**src/rtl/alu_dispatch_if.sv**
```systemverilog
// Handshake and external-unit bus for alu_dispatch.
// slave = the dispatcher; master = the producer/consumer and the mul/div units.
interface alu_dispatch_if;
   logic        in_valid;
   logic        in_ready;
   logic [2:0]  opcode;
   logic [15:0] op_a;
   logic [15:0] op_b;
   logic        out_valid;
   logic        out_ready;
   logic [31:0] result;
   logic        carry;
   logic        zero;
   logic        err;
   logic        mul_load;
   logic [15:0] mul_m;
   logic [15:0] mul_q;
   logic [31:0] mul_p;
   logic        div_ld;
   logic [15:0] div_dividend;
   logic [15:0] div_divisor;
   logic [15:0] div_q;
   logic [15:0] div_r;

   modport slave (
      input  in_valid, opcode, op_a, op_b, out_ready, mul_p, div_q, div_r,
      output in_ready, out_valid, result, carry, zero, err,
             mul_load, mul_m, mul_q, div_ld, div_dividend, div_divisor
   );

   modport master (
      output in_valid, opcode, op_a, op_b, out_ready, mul_p, div_q, div_r,
      input  in_ready, out_valid, result, carry, zero, err,
             mul_load, mul_m, mul_q, div_ld, div_dividend, div_divisor
   );
endinterface

```
**src/rtl/alu_dispatch.sv**
```systemverilog
// 16-bit ALU front-end: simple ops run in one cycle, mul/div are strobed to
// external units and their results sampled after a fixed latency.
module alu_dispatch #(
   parameter int LD_CYCLES = 2,
   parameter int MUL_LAT   = 18,
   parameter int DIV_LAT   = 20
) (
   input  logic          clk,
   input  logic          rst,
   alu_dispatch_if.slave bus
);
   localparam logic [2:0] OP_ADD = 3'd0;
   localparam logic [2:0] OP_SUB = 3'd1;
   localparam logic [2:0] OP_AND = 3'd2;
   localparam logic [2:0] OP_OR  = 3'd3;
   localparam logic [2:0] OP_XOR = 3'd4;
   localparam logic [2:0] OP_MUL = 3'd5;
   localparam logic [2:0] OP_DIV = 3'd6;
   localparam int MAXLAT = (MUL_LAT > DIV_LAT) ? MUL_LAT : DIV_LAT;
   localparam int CW     = $clog2(MAXLAT + LD_CYCLES + 1);

   typedef enum logic [2:0] {IDLE, EXEC, LOAD, WAIT, DONE} state_e;

   state_e        state_q;
   logic [2:0]    opc_q;
   logic [15:0]   a_q, b_q;
   logic [CW-1:0] cnt_q;
   logic [31:0]   result_q;
   logic          carry_q, zero_q, err_q;
   logic          mul_load_q, div_ld_q;

   logic [31:0]   alu_res_d;
   logic          alu_carry_d, alu_err_d;
   logic [16:0]   sum_d;
   logic [31:0]   cap_d;

   always_comb begin
      sum_d       = {1'b0, a_q} + {1'b0, b_q};
      alu_res_d   = '0;
      alu_carry_d = 1'b0;
      alu_err_d   = 1'b0;
      case (opc_q)
         OP_ADD: begin alu_res_d = {15'b0, sum_d}; alu_carry_d = sum_d[16]; end
         OP_SUB: begin alu_res_d = {16'b0, a_q - b_q}; alu_carry_d = (a_q < b_q); end
         OP_AND: alu_res_d = {16'b0, a_q & b_q};
         OP_OR:  alu_res_d = {16'b0, a_q | b_q};
         OP_XOR: alu_res_d = {16'b0, a_q ^ b_q};
         // Only a zero divisor reaches EXEC with a div opcode.
         OP_DIV: begin alu_res_d = {a_q, 16'hFFFF}; alu_err_d = 1'b1; end
         default: alu_err_d = 1'b1;
      endcase
      cap_d = (opc_q == OP_MUL) ? bus.mul_p : {bus.div_r, bus.div_q};
   end

   always_ff @(posedge clk or negedge rst) begin
      if (!rst) begin
         state_q    <= IDLE;
         opc_q      <= '0;
         a_q        <= '0;
         b_q        <= '0;
         cnt_q      <= '0;
         result_q   <= '0;
         carry_q    <= 1'b0;
         zero_q     <= 1'b0;
         err_q      <= 1'b0;
         mul_load_q <= 1'b0;
         div_ld_q   <= 1'b0;
      end else begin
         case (state_q)
            IDLE: if (bus.in_valid) begin
               opc_q <= bus.opcode;
               a_q   <= bus.op_a;
               b_q   <= bus.op_b;
               cnt_q <= '0;
               if (bus.opcode == OP_MUL || (bus.opcode == OP_DIV && bus.op_b != 16'd0))
                  state_q <= LOAD;
               else
                  state_q <= EXEC;
            end
            EXEC: begin
               result_q <= alu_res_d;
               carry_q  <= alu_carry_d;
               err_q    <= alu_err_d;
               zero_q   <= (alu_res_d == 32'd0);
               state_q  <= DONE;
            end
            // First LOAD cycle raises the strobe; it then stays up LD_CYCLES cycles.
            LOAD: if (cnt_q == CW'(LD_CYCLES)) begin
               mul_load_q <= 1'b0;
               div_ld_q   <= 1'b0;
               cnt_q      <= (opc_q == OP_MUL) ? CW'(MUL_LAT - 1) : CW'(DIV_LAT - 1);
               state_q    <= WAIT;
            end else begin
               mul_load_q <= (opc_q == OP_MUL);
               div_ld_q   <= (opc_q == OP_DIV);
               cnt_q      <= cnt_q + CW'(1);
            end
            WAIT: if (cnt_q == '0) begin
               result_q <= cap_d;
               zero_q   <= (cap_d == 32'd0);
               carry_q  <= 1'b0;
               err_q    <= 1'b0;
               state_q  <= DONE;
            end else begin
               cnt_q <= cnt_q - CW'(1);
            end
            DONE: if (bus.out_ready) state_q <= IDLE;
            default: state_q <= IDLE;
         endcase
      end
   end

   assign bus.in_ready     = (state_q == IDLE);
   assign bus.out_valid    = (state_q == DONE);
   assign bus.result       = result_q;
   assign bus.carry        = carry_q;
   assign bus.zero         = zero_q;
   assign bus.err          = err_q;
   assign bus.mul_load     = mul_load_q;
   assign bus.mul_m        = a_q;
   assign bus.mul_q        = b_q;
   assign bus.div_ld       = div_ld_q;
   assign bus.div_dividend = a_q;
   assign bus.div_divisor  = b_q;
endmodule

```
**src/flat_wrapper.sv**
```systemverilog
// flat-port wrapper written by rule: the top's interface ports become plain ports
module alu_dispatch_flat 
#(
   parameter int LD_CYCLES = 2,
   parameter int MUL_LAT   = 18,
   parameter int DIV_LAT   = 20
)
  (clk, rst, bus_in_valid, bus_opcode, bus_op_a, bus_op_b, bus_out_ready, bus_mul_p, bus_div_q, bus_div_r, bus_in_ready, bus_out_valid, bus_result, bus_carry, bus_zero, bus_err, bus_mul_load, bus_mul_m, bus_mul_q, bus_div_ld, bus_div_dividend, bus_div_divisor);
  alu_dispatch_if bus_i ();
  input  logic clk;
  input  logic rst;
  input wire logic [$bits(bus_i.in_valid)-1:0] bus_in_valid;
  input wire logic [$bits(bus_i.opcode)-1:0] bus_opcode;
  input wire logic [$bits(bus_i.op_a)-1:0] bus_op_a;
  input wire logic [$bits(bus_i.op_b)-1:0] bus_op_b;
  input wire logic [$bits(bus_i.out_ready)-1:0] bus_out_ready;
  input wire logic [$bits(bus_i.mul_p)-1:0] bus_mul_p;
  input wire logic [$bits(bus_i.div_q)-1:0] bus_div_q;
  input wire logic [$bits(bus_i.div_r)-1:0] bus_div_r;
  output wire logic [$bits(bus_i.in_ready)-1:0] bus_in_ready;
  output wire logic [$bits(bus_i.out_valid)-1:0] bus_out_valid;
  output wire logic [$bits(bus_i.result)-1:0] bus_result;
  output wire logic [$bits(bus_i.carry)-1:0] bus_carry;
  output wire logic [$bits(bus_i.zero)-1:0] bus_zero;
  output wire logic [$bits(bus_i.err)-1:0] bus_err;
  output wire logic [$bits(bus_i.mul_load)-1:0] bus_mul_load;
  output wire logic [$bits(bus_i.mul_m)-1:0] bus_mul_m;
  output wire logic [$bits(bus_i.mul_q)-1:0] bus_mul_q;
  output wire logic [$bits(bus_i.div_ld)-1:0] bus_div_ld;
  output wire logic [$bits(bus_i.div_dividend)-1:0] bus_div_dividend;
  output wire logic [$bits(bus_i.div_divisor)-1:0] bus_div_divisor;
  assign bus_i.in_valid = bus_in_valid;
  assign bus_i.opcode = bus_opcode;
  assign bus_i.op_a = bus_op_a;
  assign bus_i.op_b = bus_op_b;
  assign bus_i.out_ready = bus_out_ready;
  assign bus_i.mul_p = bus_mul_p;
  assign bus_i.div_q = bus_div_q;
  assign bus_i.div_r = bus_div_r;
  assign bus_in_ready = bus_i.in_ready;
  assign bus_out_valid = bus_i.out_valid;
  assign bus_result = bus_i.result;
  assign bus_carry = bus_i.carry;
  assign bus_zero = bus_i.zero;
  assign bus_err = bus_i.err;
  assign bus_mul_load = bus_i.mul_load;
  assign bus_mul_m = bus_i.mul_m;
  assign bus_mul_q = bus_i.mul_q;
  assign bus_div_ld = bus_i.div_ld;
  assign bus_div_dividend = bus_i.div_dividend;
  assign bus_div_divisor = bus_i.div_divisor;
  alu_dispatch #(.LD_CYCLES(LD_CYCLES), .MUL_LAT(MUL_LAT), .DIV_LAT(DIV_LAT)) u_core (.clk(clk), .rst(rst), .bus(bus_i));
endmodule
```
**config.mk**
```make
export PLATFORM = ihp-sg13g2
export DESIGN_NAME = alu_dispatch_flat
export DESIGN_NICKNAME = d
export VERILOG_FILES = /design/src/rtl/alu_dispatch_if.sv /design/src/rtl/alu_dispatch.sv /design/src/flat_wrapper.sv
export SDC_FILE = /design/constraint.sdc
export NUM_CORES = 1
export LEC_CHECK = 0
export BUFFER_PORTS_ARGS = -buffer_cell sg13g2_buf_2
export CAP_MARGIN = 0
export CORE_MARGIN = 22
export CORE_UTILIZATION = 40
export CTS_CLUSTER_DIAMETER = 150
export DETAILED_ROUTE_END_ITERATION = 8
export SKIP_LAST_GASP = 1
export SYNTH_ARGS = -nofsm -noshare
export SYNTH_HDL_FRONTEND = slang
export SYNTH_SLANG_ARGS = --single-unit
```
**constraint.sdc**
```tcl
create_clock -name clk -period 3 [get_ports clk]
set_input_delay 0.15 -clock clk [delete_from_list [all_inputs] [get_ports clk]]
set_output_delay 0.15 -clock clk [all_outputs]
set_load 0.01 [all_outputs]
```
After elaboration in Yosys (flattened, before gate mapping)
Index checks and enable logic that the tools add are counted.
{ "classes": {"reduce_logical": 15, "mux": 24, "magnitude_cmp": 1, "n_addsub": 4, "n_bitwise": 3, "n_eq_ne": 18} }
{ "ops": {"columns": ["op", "count"], "rows": [
  ["$pmux 32 s6", 1],
  ["$logic_not 32->1", 2],
  ["$mux 32", 2],
  ["$pmux 32 s2", 1],
  ["$eq 3x3->1 const B", 6],
  ["$add 16x16->17", 1],
  ["$and 16x16->16", 1],
  ["$lt 16x16->1", 1],
  ["$or 16x16->16", 1],
  ["$reduce_bool 16->1", 1],
  ["$sub 16x16->16", 1],
  ["$xor 16x16->16", 1],
  ["$mux 5", 3],
  ["$pmux 3 s5", 1],
  ["$pmux 5 s3", 1],
  ["$eq 3x2->1 const B", 4],
  ["$mux 3", 4],
  ["$pmux 1 s2", 4],
  ["$eq 3x1->1 const B", 2],
  ["$logic_not 3->1", 2],
  ["$ne 2x2->1 const B", 3],
  ["$add 5x1->5 const B", 1],
  ["$eq 5x2->1 const B", 1],
  ["$logic_not 5->1", 1],
  ["other kinds (12)", 19]
]} }
{ "word_totals": {"word_cells": 76, "regBits": 80, "out_inout_bits": 103} }

Longest topological paths before layout
Gate-level depths: netlist (run 1).
{ "logic_depth": {"ltp_word": 6, "depth_mapped": 15, "mapped_depth_nobuf": 12} }

Worst setup path before layout (run 1)
No wires, ideal clock.
{ "synth_timing": {"path_type": "register to register", "from": "reg u_core.b_q[0], in the netlist u_core.bus.div_divisor[0]", "to": "reg u_core.zero_q, in the netlist u_core.bus.zero", "setup_ns": 0.129, "period_less_slack_ns": 2.107, "slack_ns": 0.893, "t_required_ns": 2.871, "n_path_buf": 2, "stages_incl_launch_ff": 15, "arrival_time_ns": 1.978, "path_cell_list": "dfrbpq_1 buf_16 a21o_2 and3_1 nor2_1 a221oi_1 o21ai_1 a221oi_1 or2_1 buf_8 a221oi_1 nand3b_1 a221oi_1 nand4_1 o21ai_1"} }
{ "synth_between": {"elab_chain_len": 4} }
{ "synth_rtl": {"columns": ["element", "line", "rtl"], "rows": [
  ["from (decl)", "alu_dispatch.sv:26", "logic [15:0] a_q, b_q;"],
  ["from (signal assigned)", "alu_dispatch.sv:73", "b_q <= bus.op_b;"],
  ["$sub 16x16->16 (tied with other cells)", "alu_dispatch.sv:44", "OP_SUB: begin alu_res_d = {16'b0, a_q - b_q}; alu_carry_d = (a_q < b_q); end"],
  ["$pmux 32 s6 (*)", "alu_dispatch.sv:42", "case (opc_q)"],
  ["$logic_not 32->1 (*)", "alu_dispatch.sv:84", "zero_q <= (alu_res_d == 32'd0);"],
  ["$pmux 1 s2 (*)", "alu_dispatch.sv:69", "case (state_q)"],
  ["to (signal assigned)", "alu_dispatch.sv:84", null],
  ["to (signal assigned)", "alu_dispatch.sv:100", "zero_q <= (cap_d == 32'd0);"],
  ["to (decl)", "alu_dispatch.sv:29", "logic carry_q, zero_q, err_q;"]
]} }
Mark *: on every way between the ends. The rest lies on a longest branch, timed or not.
A chain may end at the register's enable or synchronous reset.

Final worst setup path (run 1)
{ "layout_timing": {"from": "reg u_core.a_q[2], in the netlist u_core.bus.div_dividend[2]", "to": "reg u_core.zero_q, in the netlist u_core.bus.zero"} }
{ "layout_between": {"elab_chain_len": 4} }
{ "layout_rtl": {"columns": ["element", "line", "rtl"], "rows": [
  ["from (decl)", "alu_dispatch.sv:26", null],
  ["from (signal assigned)", "alu_dispatch.sv:72", "a_q <= bus.op_a;"],
  ["$sub 16x16->16 (tied with other cells)", "alu_dispatch.sv:44", null],
  ["$pmux 32 s6 (*)", "alu_dispatch.sv:42", null],
  ["$logic_not 32->1 (*)", "alu_dispatch.sv:84", null],
  ["$pmux 1 s2 (*)", "alu_dispatch.sv:69", null]
]} }
Marked as above.

==> summary.md, run 1 <==
| Metric | Value |
|---|---|
| Worst Setup SP | `u_core.bus.div_dividend[2]` |
| RSZ-0062 raised after global routing | `no` |
| Post-synth cell types | `34` |
| Die W | `222 um` |
| WP data required | `3.17 ns` |
| Antenna diodes | `0` |
| Final Max Tran Viols | `0` |
| Largest net degree at the start of global routing | `17` |
| Die height | `222 um` |
| Vias in the first global route | `7499` |
| Antenna Nets Post-Route | `0` |
| Mean Syn Cell Area | `13.3 um^2` |
| Slew @ Worst Pin | `0.629 ns` |
| Setup crit start kind | `register` |
| Critical path arrival | `2.87 ns` |
| Hold path cells | `2` |
| Hold-critical path endpoint | `u_core.bus.div_dividend[7]` |
| Worst-path fanout max | `8` |
| Routability cong. | `0.537` |
| Gate power share | `57.7%` |
| CTS Root Cell | `buf_8` |
| Yosys reg bits | `80` |
| Initial Utilization | `41.0%` |
| CTS tree | `done` |
| Cts bufs inserted | `17` |
| Critical path buffers and inverters | `1` |
| Htree depth | `4` |
| Syn nets | `1051` |
| Final worst path period share | `90.0%` |
| Seq/Total Area, Yosys | `31.0%` |
| Detailed-route wire length per cell | `31.7 um` |
| GRT Total Usage | `9.79%` |
| Critical path's slowest cell | `a221oi_1` |
| Vias per cell | `6.61` |
| Final setup vio count | `0` |
| Net Sw Frac | `42.0%` |
| Syn Std Cell Area | `12700 um^2` |
| Critical Path End Type | `register` |
| P_sw | `3.64 mW` |
| PwrDens | `579 nW/um^2` |
| HPWL after DPL | `30.9 mm` |
| Failing checks | `max-fanout violations` |
| Area grow syn2layout | `18.4%` |
| Synth Warn # | `1` |
| Total of max-cap violations | `0` |
| FP Rows | `46` |
| WP depth | `13` |
| Nets | `1258` |
| DRC Markers | `0` |
| First-pass GRT wire length | `54.3 mm` |
| Die ar. | `49200 um^2` |
| Clock buffer depth | `2` |
| Vias | `7618` |
| Clk_skew | `0.00695 ns` |
| Worst r2r src | `u_core.bus.div_dividend[2]` |
| Setup bufs post-CTS | `0` |
| WS Path Type | `register to register` |
| Reg-to-reg endpoint | `u_core.bus.zero` |
| Synth Instances | `948` |
| CP cell instances | `buf_2, nor2b_1, nor3_1, a221oi_1, a21o_1, a221oi_1, a21oi_2, and2_1, nor4_1, nor4_1, and3_1, nand4_1, o21ai_1` |
| Initial antenna violation count | `0` |
| Hold Crit Class | `primary input to register` |
| Clk slew on worst S/H paths | `0.03 ns` |
| Synth area leaders | `dfrbpq_1, mux2_1, o21ai_1, buf_1, nand2_1` |
| Layout cell share with drive strength beyond 1 | `19.9%` |
| Hold wc startpoint | `bus_op_a[7]` |
| Clock power frac | `13.5%` |
| Peak supply drop | `15600 uV` |
| Post-synth top area share | `31.0%` |
| Global route overflow | `0` |
| R2r setup slk | `0.30 ns` |
| Static Leakage | `1070 nW` |
| Reg power frac | `28.8%` |
| DRT Wirelength | `36.6 mm` |
| Area leader, netlist | `dfrbpq_1` |
| 1st-iter DRT viols | `401` |
| Main flop type after synthesis | `dfrbpq_1` |
| Placed instance count | `1135` |
| Synth cell count leaders | `buf_1, o21ai_1, nand2_1, mux2_1, nor2_1` |
| Non-filler cells, final | `1153` |
| Pins over their fanout limit | `1` |
| Worst-Skew Late Latency | `0.30 ns` |
| Slew HR | `74.9%` |
| Total iterations of the first detailed-routing run | `5` |
| I/O Buffers | `205` |
| Fmax achieved | `0.370 GHz` |
| Critical path's top delay family | `compound AO/OA/AOI/OAI gates` |
| Core box area | `30900 um^2` |
| Pint | `5.03 mW` |
| Worst reg2reg path depth | `13` |
| Final Hold Viols | `0` |
| Min Clock Period, post-route | `2.70 ns` |
| Ports | `206` |
| Setup TNS | `0 ns` |
| CTS Sinks | `80` |
| Status | `finished with violations` |
| Delay of the slowest cell on the worst path | `0.51 ns` |
| CTS resizes | `0` |
| Tap Count | `0` |
worst max-delay path by stage:
stage | to | slack [ns]
floorplan | u_core.bus.zero | 0.89
global placement | u_core.bus.zero | 0.49
detailed placement | u_core.bus.zero | 0.37
CTS | u_core.bus.zero | 0.36
global route | u_core.bus.zero | 0.13
finish | u_core.bus.zero | 0.30
cell type report:
class	instances	area (um^2)
Multi-Input combinational cell	712	7490
Inverter	36	196
Timing Repair Buffer	308	2620
Sequential cell	80	3920
Clock buffer	17	749
Fill cell	1907	15900
metrics by stage:
stage / total power [mW] / util, % / worst slack [ns] / hold slack, ns / area [um^2]
after global routing: 9.28 / 48.5 / 0.133 / 0.0100 / 15000
after CTS: 8.65 / 48.5 / 0.361 / 0.0184 / 15000
after detailed placement: 7.46 / 46.0 / 0.372 / 0.277 / 14200
after floorplan: 6.04 / - / 0.893 / 0.232 / 12700
final: 8.67 / 48.5 / 0.299 / 0.0416 / 15000
after global placement: 7.43 / 46.0 / 0.487 / 0.273 / 14200
metal layers:
layer / wire, um / global-route usage (%) / vias to the layer above
Metal5: 41 / 0 / -
Metal4: 1580 / 0.155 / 4
Metal3: 15300 / 14.6 / 289
Metal2: 19600 / 25.7 / 3541
Metal1: - / - / 3784
power by group through the flow:
stage	combinational (mW)	clock [mW]	sequential [mW]
5_1_grt	5.49	1.22	2.57
3_5_place_dp	4.94	0	2.51
6_report	5.00	1.17	2.50
4_1_cts	4.97	1.18	2.50
2_1_floorplan	3.62	0	2.43
3_3_place_gp	4.92	0	2.51
registers in the layout, indices dropped and copies added (netlist names):
register                 cells
u_core.bus.carry             1
u_core.bus.result           32
u_core.bus.div_divisor      16
u_core.bus.zero              1
u_core.state_q               3
u_core.bus.mul_load          1
u_core.cnt_q                 5
u_core.bus.div_dividend     16
u_core.bus.err               1
u_core.opc_q                 3
u_core.bus.div_ld            1
cells by family (layout without fill, tap and decap cells):
kind of cell	after synthesis	after routing	share of synthesized area (%)
XOR/XNOR	11	11	1.26
buffers and inverters	156	361	9.82
AO/OA/AOI/OAI	251	251	20.4
multiplexers	90	90	12.9
AND/OR/NAND/NOR	360	360	24.6
flip-flops	80	80	31.0
timing repair:
action | in CTS | in global routing
endpoints found under the setup margin | 0 | 0
endpoints found under the hold margin | 1 | 0
hold buffers | 1 | 0
layout by cell type (no fill, tap or decap):
cell	n
a22oi_1	33
and3_1	8
nand3b_1	5
a21o_2	1
buf_8	1
buf_16	16
a21oi_2	1
nand3_1	25
or3_1	4
dlygate4sd3_1	1
nor4_2	1
nand2b_1	20
and2_1	21
a221oi_1	30
a21o_1	21
or4_1	3
nor2_2	1
nand4_1	9
mux2_1	90
nand2_1	91
nor4_1	23
nor2b_1	26
buf_2	208
buf_1	99
xnor2_1	4
nor3_1	26
a21oi_1	61
xor2_1	7
dfrbpq_1	80
or2_1	9
o21ai_1	104
nor2_1	85
and4_1	3
inv_1	36
Power figures use the tool's default switching activity.
==> run 2: changes to the inputs <==
--- a/config.mk
+++ b/config.mk
@@ -8,9 +8,10 @@
 export BUFFER_PORTS_ARGS = -buffer_cell sg13g2_buf_2
 export CAP_MARGIN = 0
 export CORE_MARGIN = 22
-export CORE_UTILIZATION = 40
+export CORE_UTILIZATION = 56
 export CTS_CLUSTER_DIAMETER = 150
 export DETAILED_ROUTE_END_ITERATION = 8
+export PLACE_DENSITY = 0.83
 export SKIP_LAST_GASP = 1
 export SYNTH_ARGS = -nofsm -noshare
 export SYNTH_HDL_FRONTEND = slang
==> run 2 against run 1 <==
Against the previous run:
- the run still ends with max-fanout violations unresolved
- critical path depth unchanged
- highest routed layer unchanged
- routed wire length decreased by 4.0%
- largest cell class unchanged
- clock power about the same
==> summary.md, run 2 (synthesis results as in run 1) <==
| Metric | Value |
|---|---|
| Status | `finished with violations` |
| Failing checks | `max-fanout violations` |
| Min Clock Period, post-route | `2.60 ns (-0.0983 ns)` |
| Pins over their fanout limit | `1 (unchanged)` |
| Core box area | `22100 um^2 (-28%)` |
| Pre-CTS WS | `0.514 ns (+0.142 ns)` |
| Layout cell share with drive strength beyond 1 | `19.8% (-0.10 points)` |
| R2r setup slk | `0.40 ns (+0.10 ns)` |
| Critical Path End Type | `register` |
| Die height | `194 um (-12%)` |
| I/O Buffers | `205 (unchanged)` |
| Nets | `1259 (+0.079%)` |
| Hold path cells | `2 (unchanged)` |
| Static Leakage | `539 nW (-50%)` |
| DRC Markers | `0 (unchanged)` |
| Worst r2r src | `u_core.bus.div_dividend[0]` |
| Fin util | `67.7% (+19 points)` |
| Number of flip-flops in the largest register | `32 (unchanged)` |
| Clock buffer depth | `2 (unchanged)` |
| Placed instance count | `1136 (+0.088%)` |
| Antenna diodes | `0 (unchanged)` |
| Hold WS | `0.0390 ns (-0.00259 ns)` |
| P_sw | `3.63 mW (-0.39%)` |
| Tap Count | `0 (unchanged)` |
| Vias per cell | `6.74 (+2.1%)` |
| Peak supply drop | `11400 uV (-27%)` |
| Net Sw Frac | `41.9% (-0.11 points)` |
| Total iterations of the first detailed-routing run | `5 (unchanged)` |
| Area grow syn2layout | `18.5% (about the same)` |
| Hold wc startpoint | `bus_op_a[7]` |
| Worst reg2reg path depth | `13 (unchanged)` |
| First-pass GRT wire length | `51.8 mm (-4.5%)` |
| PwrDens | `578 nW/um^2 (-0.20%)` |
| GRT Total Usage | `12.2% (+2.4 points)` |
| PnR worst setup slack | `0.397 ns (+0.0983 ns)` |
| Commonest cells after routing, fill and taps aside | `buf_2, o21ai_1, buf_1` |
| Final Hold Viols | `0 (unchanged)` |
| Slew @ Worst Pin | `0.571 ns (-0.0582 ns)` |
| Worst-Skew Late Latency | `0.30 ns (about the same)` |
| Detailed-route wire length per cell | `30.4 um (-4.0%)` |
| Slew HR | `77.2% (+2.3 points)` |
| Worst Setup SP | `u_core.bus.div_dividend[0]` |
| Pint | `5.03 mW (about the same)` |
| CTS Root Cell | `buf_8` |
| Initial Utilization | `57.1% (+16 points)` |
| Fmax achieved | `0.384 GHz (+3.8%)` |
| FP Rows | `39 (-15%)` |
| Fin area | `15000 um^2 (about the same)` |
| WP data required | `3.16 ns (about the same)` |
| Placed Area | `14200 um^2 (about the same)` |
| Final setup vio count | `0 (unchanged)` |
| Reg power frac | `28.5% (-0.3 points)` |
| CTS tree | `done` |
| Final worst path period share | `86.8% (-3.3 points)` |
| Total of max-cap violations | `0 (unchanged)` |
| Vias | `7783 (+2.2%)` |
| Power, Total | `8.66 mW (-0.13%)` |
| Ports | `206 (unchanged)` |
| CTS Sinks | `80 (unchanged)` |
| Die ar. | `37800 um^2 (-23%)` |
| Initial antenna violation count | `0 (unchanged)` |
| Clk_skew | `0.00654 ns (-0.000416 ns)` |
| Gate power share | `58.1% (+0.4 points)` |
| Setup bufs post-CTS | `0 (unchanged)` |
| Global route overflow | `0 (unchanged)` |
| Setup crit start kind | `register` |
| 1st-iter DRT viols | `692 (+73%)` |
| Clock power frac | `13.4% (about the same)` |
| Critical path arrival | `2.76 ns (-0.11 ns)` |
| Worst-path fanout max | `6 (-2)` |
| Most common cell after layout, fill and taps aside | `buf_2` |
| Non-filler cells, final | `1154 (+0.087%)` |
| CTS resizes | `0 (unchanged)` |
| Routability cong. | `0.527 (-1.9%)` |
| HPWL after DPL | `28.7 mm (-7.0%)` |
| Hold-critical path endpoint | `u_core.bus.div_dividend[7]` |
| Largest net degree at the start of global routing | `17 (unchanged)` |
| Hold Crit Class | `primary input to register` |
| Vias in the first global route | `7454 (-0.60%)` |
| Clk slew on worst S/H paths | `0.03 ns (about the same)` |
| Reg-to-reg endpoint | `u_core.bus.zero` |
| Cts bufs inserted | `17 (unchanged)` |
| Setup TNS | `0 ns (unchanged)` |
| Final Max Tran Viols | `0 (unchanged)` |
| WS Path Type | `register to register` |
| RSZ-0062 raised after global routing | `no` |
| Die W | `194 um (-12%)` |
| DRT Wirelength | `35.1 mm (-4.0%)` |
| Antenna Nets Post-Route | `0 (unchanged)` |
| Htree depth | `4 (unchanged)` |
[run 2: worst max-delay path: stages, from the launching register on]
cell and delay [ns]:
dfrbpq_1 0.25, buf_1 0.16, a21o_2 0.15, and3_1 0.15
nor2_1 0.05, a221oi_1 0.26, o21ai_1 0.18, a221oi_1 0.25
or2_1 0.18, a221oi_1 0.15, nand3b_1 0.14, a221oi_1 0.24
nand4_1 0.17, o21ai_1 0.12
[run 2: metal layers]
metal / GRT usage, % / wire, um
Metal3: 17.6 / 14000
Metal5: 0.104 / 239
Metal2: 32.4 / 18500
Metal4: 0.409 / 2390
[run 2: worst max-delay path by stage]
stage | slack (ns) | cells past startpoint | end
detailed placement | 0.51 | 13 | u_core.bus.zero
global placement | 0.64 | 13 | u_core.bus.zero
floorplan | 0.89 | 14 | u_core.bus.zero
finish | 0.40 | 13 | u_core.bus.zero
global route | 0.28 | 13 | u_core.bus.zero
CTS | 0.48 | 13 | u_core.bus.zero
[run 2: final cells by class]
cell class | count | area [um^2]
clock buffers | 17 | 749
inverters | 36 | 196
fillers | 1155 | 7160
multi-input cells | 712 | 7490
repair buffers | 309 | 2630
flip-flops and latches | 80 | 3920
[run 2: what timing repair did]
action | in CTS | in global routing
endpoints found under the setup margin | 0 | 0
hold buffers | 1 | 0
endpoints found under the hold margin | 1 | 0
[run 2: power groups by stage]
stage	Combinational (mW)	Sequential, mW	Clock, mW
4_1_cts	4.96	2.47	1.18
3_5_place_dp	4.91	2.48	0
6_report	5.03	2.47	1.16
5_1_grt	5.46	2.51	1.21
2_1_floorplan	3.62	2.43	0
3_3_place_gp	4.83	2.46	0
==> run 3: changes to the inputs <==
--- a/config.mk
+++ b/config.mk
@@ -7,11 +7,13 @@
 export LEC_CHECK = 0
 export BUFFER_PORTS_ARGS = -buffer_cell sg13g2_buf_2
 export CAP_MARGIN = 0
+export CELL_PAD_IN_SITES_DETAIL_PLACEMENT = 1
+export CELL_PAD_IN_SITES_GLOBAL_PLACEMENT = 2
 export CORE_MARGIN = 22
-export CORE_UTILIZATION = 56
+export CORE_UTILIZATION = 34
 export CTS_CLUSTER_DIAMETER = 150
 export DETAILED_ROUTE_END_ITERATION = 8
-export PLACE_DENSITY = 0.83
+export PLACE_DENSITY_LB_ADDON = 0.1
 export SKIP_LAST_GASP = 1
 export SYNTH_ARGS = -nofsm -noshare
 export SYNTH_HDL_FRONTEND = slang
==> run 3 against run 2 <==
Against the previous run:
- the run still ends with max-fanout violations unresolved
- worst setup slack got worse by 0.085 ns
- design area increased by 0.31%
- first-iteration DRC count shrank 52%
- non-clock buffer count increased by 4
- clock skew grew 0.0067 ns
- sequential share of layout area decreased by 0.082 points
- hold slack better by 0.0043 ns
- sequential cell count is the same
- via count shrank 3.5%
- final cell count grew 0.35%
- critical endpoint unchanged
- largest cell class unchanged
==> summary.md, run 3 (synthesis results as in run 1) <==
| Metric | Value |
|---|---|
| Status | `finished with violations` |
| Failing checks | `max-fanout violations` |
| Setup crit start kind | `register` |
| Tap Count | `0 (unchanged)` |
| Antenna diodes | `0 (unchanged)` |
| Cts bufs inserted | `17 (unchanged)` |
| Routability cong. | `0.525 (-0.34%)` |
| Die height | `237 um (+22%)` |
| Initial antenna violation count | `0 (unchanged)` |
| FILL cells | `2728 (+140%)` |
| WP data required | `3.17 ns (about the same)` |
| Htree depth | `4 (unchanged)` |
| Delay of the slowest cell on the worst path | `0.53 ns (+0.27 ns)` |
| Area of the multi-input gates | `7490 um^2 (unchanged)` |
| Fmax achieved | `0.372 GHz (-3.2%)` |
| Antenna Nets Post-Route | `0 (unchanged)` |
| CP cell instances | `buf_1, nor2b_1, nor3_1, a221oi_1, a21o_1, a221oi_1, a21oi_2, o21ai_1, and4_1, mux2_1, a221oi_1, nand4_1, o21ai_1` |
| I/O Buffers | `205 (unchanged)` |
| R2r setup slk | `0.31 ns (-0.09 ns)` |
| Detailed-route wire length per cell | `36.2 um (+19%)` |
| Final worst path period share | `89.6% (+2.8 points)` |
| Final Max Tran Viols | `0 (unchanged)` |
| DRC Markers | `0 (unchanged)` |
| GRT Total Usage | `9.76% (-2.4 points)` |
| Area grow syn2layout | `18.8%` |
| Min Clock Period, post-route | `2.69 ns (+0.0854 ns)` |
| Hold path cells | `2 (unchanged)` |
| Most used cell, CP | `a221oi_1` |
| Pins over their fanout limit | `1 (unchanged)` |
| 1st-iter DRT viols | `330 (-52%)` |
| WS Path Type | `register to register` |
| Clk_skew | `0.0133 ns (+0.00672 ns)` |
| Core box area | `36400 um^2 (+64%)` |
| Post-cts hold buffer count | `1 (unchanged)` |
| Setup TNS | `0 ns (unchanged)` |
| CTS resizes | `0 (unchanged)` |
| Nets | `1263 (+0.32%)` |
| Total of max-cap violations | `0 (unchanged)` |
| Hold-critical path endpoint | `u_core.bus.div_dividend[0]` |
| Worst-Skew Late Latency | `0.31 ns (about the same)` |
| Reg-to-reg endpoint | `u_core.bus.zero` |
| HPWL after DPL | `35.1 mm (+22%)` |
| Initial Utilization | `34.8% (-22 points)` |
| Vias per cell | `6.48 (-3.9%)` |
| RSZ-0062 raised after global routing | `no` |
| Worst-path fanout max | `8 (+2)` |
| Final setup vio count | `0 (unchanged)` |
| Final Hold Viols | `0 (unchanged)` |
| Vias | `7507 (-3.5%)` |
| Vias in the first global route | `8011 (+7.5%)` |
| Die ar. | `56100 um^2 (+49%)` |
| Register Area | `3920 um^2 (unchanged)` |
| Critical Path End Type | `register` |
| Critical path arrival | `2.86 ns (+0.10 ns)` |
| Die W | `237 um (+22%)` |
| Commonest cells after routing, fill and taps aside | `buf_2, o21ai_1, buf_1` |
| CTS tree | `done` |
| Ports | `206 (unchanged)` |
| Global route overflow | `0 (unchanged)` |
| DRT Wirelength | `41.9 mm (+19%)` |
| Layout cell share with drive strength beyond 1 | `19.5% (-0.24 points)` |
| Slew @ Worst Pin | `0.652 ns (+0.0808 ns)` |
| Worst r2r src | `u_core.bus.div_divisor[1]` |
| Hold WS | `0.0433 ns (+0.00425 ns)` |
| FP Rows | `50 (+28%)` |
| CTS Root Cell | `buf_8` |
| Critical path's slowest cell | `a221oi_1` |
| GR Util Metal3 | `15.7% (-1.9 points)` |
| Hold Crit Class | `primary input to register` |
| Top Usage Layer GRT | `Metal2` |
| Clock buffer depth | `2 (unchanged)` |
| Setup bufs post-CTS | `0 (unchanged)` |
| Slew HR | `74.0% (-3.2 points)` |
| Grt Metal4 use | `0% (-0.41 points)` |
| Number of flip-flops in the largest register | `32 (unchanged)` |
| CTS Sinks | `80 (unchanged)` |
| Most common cell after layout, fill and taps aside | `buf_2` |
| Total iterations of the first detailed-routing run | `4 (-1)` |
| Clk slew on worst S/H paths | `0.03 ns (about the same)` |
| First-pass GRT wire length | `60.6 mm (+17%)` |
| GRT Metal2 Usage | `24.3% (-8.1 points)` |
| Worst reg2reg path depth | `13 (unchanged)` |
| Hold wc startpoint | `bus_op_a[0]` |
| Largest net degree at the start of global routing | `17 (unchanged)` |
==> run 3: changes by cell type in the layout (fill, tap and decap cells not counted), sizes merged <==
cell	before	now
buf	325	326
dlygate4sd3	1	4
==> run 3: routing by layer <==
metal / vias up / wire (um)
Metal2: 3606 / 22900
Metal1: 3794 / -
Metal3: 105 / 18300
Metal4: 2 / 717
Metal5: - / 4
==> run 3: layout make-up <==
type / instances / area share (%)
multi-input combinational: 712 / 49.8
clock buffer: 17 / 4.98
sequential: 80 / 26.1
inverter: 36 / 1.30
timing repair buffer: 313 / 17.8
==> run 3: critical path: cells and delay by family (launching register included) <==
kind                   cells  cell delay, ns
AND/OR/NAND/NOR            4            0.53
multiplexers               1            0.15
buffers and inverters      1            0.14
flip-flops                 1            0.24
AO/OA/AOI/OAI              7            1.48
==> run 3: how the worst max path moves through the flow <==
stage                           end                 startpoint  slack [ns]
global placement    u_core.bus.zero  u_core.bus.div_divisor[1]        0.44
global route        u_core.bus.zero  u_core.bus.div_divisor[1]        0.10
finish              u_core.bus.zero  u_core.bus.div_divisor[1]        0.31
floorplan           u_core.bus.zero  u_core.bus.div_divisor[0]        0.89
CTS                 u_core.bus.zero  u_core.bus.div_divisor[1]        0.34
detailed placement  u_core.bus.zero  u_core.bus.div_divisor[1]        0.35
==> run 3: metrics by stage <==
| step | util [%] | cell area (um^2) | cells | worst slack [ns] |
|---|---|---|---|---|
| 3_3_place_gp | 39.1 | 14200 | 1137 | 0.437 |
| 5_1_grt | 41.3 | 15000 | 1158 | 0.103 |
| 3_5_place_dp | 39.1 | 14200 | 1137 | 0.352 |
| 4_1_cts | 41.2 | 15000 | 1155 | 0.343 |
| 2_1_floorplan | - | 12700 | 948 | 0.893 |
| 6_report | 41.3 | 15000 | 1158 | 0.312 |
Power of run 3 is not shown: default switching activity piles up to over one toggle a cycle in this logic, so the estimate is an artifact.
